## src/rtl/link_tx_arbiter.sv

```systemverilog
// Round-robin packet arbiter feeding a byte-framed serial link.
// Frames are 0x7E-delimited, and 0x7E/0x7D payload bytes are escaped as 0x7D, byte^0x20.
module link_tx_arbiter #(
    parameter int N_REQ    = 4,
    parameter int PKT_SIZE = 32,
    localparam int PKT_BYTES = PKT_SIZE / 8,
    localparam int GW        = (N_REQ > 1) ? $clog2(N_REQ) : 1,
    localparam int CW        = $clog2(PKT_BYTES + 1)
) (
    input  logic                      clk,
    input  logic                      rst_n,
    input  logic [N_REQ-1:0]          req_valid,
    input  logic [N_REQ*PKT_SIZE-1:0] req_pkt,
    output logic [N_REQ-1:0]          req_ready,
    input  logic                      tx_en,
    output logic [7:0]                out_byte,
    output logic                      busy,
    output logic [GW-1:0]             grant_id
);

    localparam logic [7:0] FLAG = 8'h7E;
    localparam logic [7:0] ESCB = 8'h7D;

    typedef enum logic [2:0] {
        S_IDLE,
        S_START,
        S_DATA,
        S_ESC,
        S_END
    } state_t;

    state_t                state_q, state_d;
    logic [GW-1:0]         ptr_q, ptr_d;
    logic [GW-1:0]         grant_q, grant_d;
    logic [CW-1:0]         cnt_q, cnt_d;
    logic [PKT_SIZE-1:0]   buf_q, buf_d;
    logic [7:0]            out_q, out_d;

    logic [PKT_SIZE-1:0]   pkt_arr [N_REQ];
    logic [7:0]            byte_arr [PKT_BYTES];
    logic [2*N_REQ-1:0]    dbl_valid;
    logic [N_REQ-1:0]      rot_valid;
    logic                  found;
    logic [GW-1:0]         win_idx;
    logic [GW-1:0]         ptr_after;
    logic [PKT_SIZE-1:0]   sel_pkt;
    logic [7:0]            cur_byte;
    logic                  last_byte;
    logic                  grant_now;
    int                    sum;

    // Requester i occupies req_pkt[i*PKT_SIZE +: PKT_SIZE]; byte 0 is the MSB byte.
    for (genvar gi = 0; gi < N_REQ; gi++) begin : g_pkt
        assign pkt_arr[gi] = req_pkt[gi*PKT_SIZE +: PKT_SIZE];
    end

    for (genvar gi = 0; gi < PKT_BYTES; gi++) begin : g_byte
        assign byte_arr[gi] = buf_q[PKT_SIZE-1-8*gi -: 8];
    end

    // Rotate requests so bit 0 is the pointer position, then take the first set bit.
    always_comb begin
        dbl_valid = {req_valid, req_valid};
        rot_valid = N_REQ'(dbl_valid >> ptr_q);
        found     = 1'b0;
        win_idx   = '0;
        sum       = 0;
        for (int off = 0; off < N_REQ; off++) begin
            if (!found && rot_valid[off]) begin
                found = 1'b1;
                sum   = int'(ptr_q) + off;
                if (sum >= N_REQ) begin
                    sum = sum - N_REQ;
                end
                win_idx = GW'(sum);
            end
        end
    end

    always_comb begin
        sel_pkt = '0;
        for (int i = 0; i < N_REQ; i++) begin
            if (win_idx == GW'(i)) begin
                sel_pkt = pkt_arr[i];
            end
        end
        ptr_after = (win_idx == GW'(N_REQ - 1)) ? '0 : win_idx + GW'(1);
    end

    always_comb begin
        cur_byte = 8'h00;
        for (int k = 0; k < PKT_BYTES; k++) begin
            if (cnt_q == CW'(k)) begin
                cur_byte = byte_arr[k];
            end
        end
        last_byte = (cnt_q == CW'(PKT_BYTES - 1));
    end

    assign grant_now = rst_n && tx_en && (state_q == S_IDLE) && found;

    always_comb begin
        req_ready = '0;
        for (int i = 0; i < N_REQ; i++) begin
            if (grant_now && (win_idx == GW'(i))) begin
                req_ready[i] = 1'b1;
            end
        end
    end

    always_comb begin
        state_d = state_q;
        ptr_d   = ptr_q;
        grant_d = grant_q;
        cnt_d   = cnt_q;
        buf_d   = buf_q;
        out_d   = out_q;
        if (tx_en) begin
            case (state_q)
                S_IDLE: begin
                    out_d = 8'h00;
                    cnt_d = '0;
                    if (found) begin
                        grant_d = win_idx;
                        buf_d   = sel_pkt;
                        ptr_d   = ptr_after;
                        state_d = S_START;
                    end
                end
                S_START: begin
                    out_d   = FLAG;
                    cnt_d   = '0;
                    state_d = S_DATA;
                end
                S_DATA: begin
                    if (cur_byte == FLAG || cur_byte == ESCB) begin
                        out_d   = ESCB;
                        state_d = S_ESC;
                    end else begin
                        out_d   = cur_byte;
                        cnt_d   = cnt_q + CW'(1);
                        state_d = last_byte ? S_END : S_DATA;
                    end
                end
                S_ESC: begin
                    out_d   = cur_byte ^ 8'h20;
                    cnt_d   = cnt_q + CW'(1);
                    state_d = last_byte ? S_END : S_DATA;
                end
                S_END: begin
                    out_d   = FLAG;
                    state_d = S_IDLE;
                end
                default: begin
                    out_d   = 8'h00;
                    state_d = S_IDLE;
                end
            endcase
        end
    end

    always_ff @(posedge clk or negedge rst_n) begin
        if (!rst_n) begin
            state_q <= S_IDLE;
            ptr_q   <= '0;
            grant_q <= '0;
            cnt_q   <= '0;
            buf_q   <= '0;
            out_q   <= 8'h00;
        end else begin
            state_q <= state_d;
            ptr_q   <= ptr_d;
            grant_q <= grant_d;
            cnt_q   <= cnt_d;
            buf_q   <= buf_d;
            out_q   <= out_d;
        end
    end

    assign out_byte = out_q;
    assign busy     = (state_q != S_IDLE);
    assign grant_id = grant_q;

endmodule

```

## config.mk

```make
export PLATFORM = asap7
export DESIGN_NAME = link_tx_arbiter
export DESIGN_NICKNAME = d
export VERILOG_FILES = /design/src/rtl/link_tx_arbiter.sv
export SDC_FILE = /design/constraint.sdc
export NUM_CORES = 1
export LEC_CHECK = 0
export BUFFER_PORTS_ARGS = -buffer_cell BUFx4_ASAP7_75t_R
export CORE_MARGIN = 1
export CORE_UTILIZATION = 38
export CORNER = WC
export DETAILED_ROUTE_END_ITERATION = 8
export SYNTH_ARGS = -nofsm -noshare
export SYNTH_HDL_FRONTEND = slang
export SYNTH_SLANG_ARGS = --single-unit
```

## constraint.sdc

```tcl
# times in ps, capacitances in fF
create_clock -name clk -period 970 [get_ports clk]
set_input_delay 291 -clock clk [delete_from_list [all_inputs] [get_ports clk]]
set_output_delay 291 -clock clk [all_outputs]
set_load 0.5 [all_outputs]
```

==> results.yml <==
global_routing:
  grt_use_total_pct: 9.43
  gr-total-overflow: 0
  grt_max_degree: 72
  grt_pass1_vias: 4566
  top_usage_layer: "M2"
  grt_util_m3_pct: 16.2
  use_m2_pct: 21.0
  m4_usage_pct: 5.38
  grt_pass1_wl_mm: 2.31
setup_path:
  critPathKind: "input port to primary output"
  reg2reg_slack_ps: 377
  arrival_ps: 592
  reg2reg_from: "ptr_q[1]"
  r2r_end: "buf_q[20]"
  cp_max_fo: 12
  r2r_cells: 7
  start_kind: "input port"
  cp_data_required_time_ps: 679
  cp-end-kind: "primary output"
clock_network:
  post-cts-setup-buffer-count: 0
  cts_resized: 0
  htree_levels: 2
  clkTransAtPathRegs_ps: 41
  root_buffer: "BUFx4"
  cts_buffers: 5
  holdBufCountCts: 0
  cts_tree: "done"
  cts.path.max_buffers: 2
  clkLatencyLatePin_ps: 85
  clock_sinks: 50
timing:
  clock_skew_ps: 6.12
  hold_viol: 0
  setup_viol: 0
  relSlewSlack_pct: 32.4
  report.final.slew_viol_count: 0
  setup_ws_ps: 87.1
  period_minus_slack_ps: 883
  rsz0062_at_grt: "no"
  min_period_over_period_pct: 91.0
  fmax_mhz: 1130
  fin_tns_setup_ps: 0
  tightest_slew_ps: 216
layout:
  fin_area_um2: 72.4
  fillCellCount: 749
  antennaDiodeCount: 0
  fin_cells: 675
  nNetsFinal: 723
  drive_above_1_share_pct: 47.5
  area_growth_pct: 34.5
routing:
  post-route-drc-count: 0
  m3_length_um: 637
  vias_per_cell: 7.01
  first_iter_violations: 154
  ant_nets: 0
  m4_wirelength_um: 189
  m2Wirelength_um: 563
  avgRoutedWirePerCell_um: 2.21
  via_count: 4732
  routed_wl_mm: 1.49
  dr.pass1.iters: 2
floorplan:
  fp-row-count: 43
  coreArea_um2: 137
  fp.dieH_um: 13.9
  die_w_um: 13.9
  io_pins: 150
  initial_core_util_pct: 39.2
  die-area_um2: 193
pwr:
  pwr-share-seq_pct: 32.0
  p_sw_uw: 122
  powerDensity_mw_per_mm2: 4500
  ir_drop_uv: 1380
  pwr-share-clk_pct: 8.8
  internal_power_uw: 203
  p_leak_uw: 0.759
  p_sw_share_pct: 37.4
  p_comb_share_pct: 59.3
logic_synthesis:
  netlist_instances: 406
  ys_ff_latch: 50
  avgSynthCellArea_um2: 0.133
  syn_area_um2: 53.9
  ys_warn_count: 1
  synth.distinct_cells: 37
  async_reset_ff_share_pct: 100
  yosysSeqAreaShare_pct: 35.2
  synth_flop_cell: "DFFASRHQNx1"
placed_design:
  hpwlAfterDp_mm: 1.20
  dp_slack_ps: 88.2
  gp_congestion: 0.563
  post_dp_cell_area_um2: 71.5
  numPlacedInstances: 667
  io_buffers: 149
job:
  maxCapViolations: 0
min_path:
  hold_path_class: "register to register"
  whs_path_depth: 1
  min_to: "out_byte[7]"
  worstHoldStart: "out_byte[7]"
status:
  outcome: "finished, final reports clean"
power by group through the flow:
stage	combinational (uW)	sequential, uW	clock (uW)
finish	193	104	28.6
CTS	194	104	29.2
global placement	192	105	0
detailed placement	193	105	0
floorplan	169	99.0	0
global route	204	106	30.6
layer usage:
metal	part of all wire (%)	up-vias
M7	0	-
M6	0	0
M5	7.0	0
M4	13	82
M3	43	321
M2	38	2536
M1	-	1793
cells by family after synthesis:
group           share of synthesized area (%)
flops                                    35.2
simple gates                             23.2
compound gates                           33.1
xor+xnor                                0.298
buf+inv                                  8.18
other cells                            0.0812
worst max-delay path: stages:
cell	delay (ps)
BUFx4	38
AO21x1	37
NAND2x1	25
OA21x2	65
AND2x2	57
AND3x1	42
BUFx4	35
per-stage QoR:
stage               power, uW  util (%)  hold slack (ps)
global route              340      52.8             89.0
CTS                       327      52.8             84.8
floorplan                 268         -             79.8
finish                    326      52.8             83.7
detailed placement        299      52.1             85.5
global placement          297      52.1             83.8
state kept, by name, indices dropped and copies added (netlist names):
signal    cells
grant_id      2
cnt_q         3
buf_q        32
state_q       3
ptr_q         2
out_byte      8
layout make-up:
class                   instances  area, um^2  share of cell area (%)
repair buffers                158        15.9                    22.0
inverters                      33        1.47                    2.03
multi-input cells             290        30.5                    42.0
clock buffers                   8       0.962                    1.33
well taps                      86        2.51                    3.46
tie cells                      50        2.19                    3.02
flip-flops and latches         50        19.0                    26.2
synthesized netlist by cell type (2+ instances only):
master,count,share of area (%)
AO21x1,75,12
DFFASRHQNx1,50,35
AND2x2,47,7.6
NOR2x1,34,5.5
AO222x2,32,10
INVx1,31,2.5
BUFx2,25,3.4
AND3x1,15,2.4
NAND2x1,15,2.4
OA21x2,14,2.7
OA211x2,9,1.9
OR3x1,9,1.5
AND4x1,6,1.1
OAI21x1,6,1.3
AO221x1,4,1.1
OR4x1,4,0.76
AOI21x1,3,0.65
AO211x2,2,0.87
BUFx12f,2,0.97
BUFx3,2,0.32
BUFx6f,2,0.54
INVx2,2,0.22
NOR2x2,2,0.54
OR2x2,2,0.32
cells in the final DEF, fill, tap and decap left out:
master / netlist / routed
OAI21x1: 6 / 6
XOR2x2: 1 / 1
AND3x1: 15 / 15
OR4x1: 4 / 4
BUFx5: 0 / 1
OR5x1: 1 / 1
NOR2x2: 2 / 2
AO32x1: 1 / 1
AOI221x1: 1 / 1
OA31x2: 1 / 1
AND4x2: 1 / 1
AO21x1: 75 / 75
OA21x2: 14 / 14
BUFx4: 0 / 154
BUFx2: 25 / 9
AND2x2: 47 / 47
NAND3x1: 1 / 1
OA211x2: 9 / 9
AO221x1: 4 / 4
OAI22x1: 1 / 1
OA221x2: 1 / 1
INVx1: 31 / 31
TIEHIx1: 1 / 50
INVx2: 2 / 2
NOR2x1: 34 / 34
AO211x2: 2 / 2
AND5x1: 1 / 1
AOI21x1: 3 / 3
AOI22x1: 1 / 1
OR3x1: 9 / 9
AO222x2: 32 / 32
BUFx8: 0 / 1
AND4x1: 6 / 6
OR2x2: 2 / 2
BUFx10: 0 / 1
NAND2x1: 15 / 15
DFFASRHQNx1: 50 / 50
worst max path at each step:
stage            startpoint            to  slack (ps)  cells after the start
2_1_floorplan  req_valid[0]  req_ready[3]         117                      6
3_3_place_gp   req_valid[1]  req_ready[3]          92                      7
3_5_place_dp   req_valid[1]  req_ready[3]          88                      7
4_1_cts        req_valid[1]  req_ready[3]          89                      7
5_1_grt        req_valid[1]  req_ready[3]          78                      7
6_report       req_valid[1]  req_ready[3]          87                      7
(Power assumes the default switching activity.)
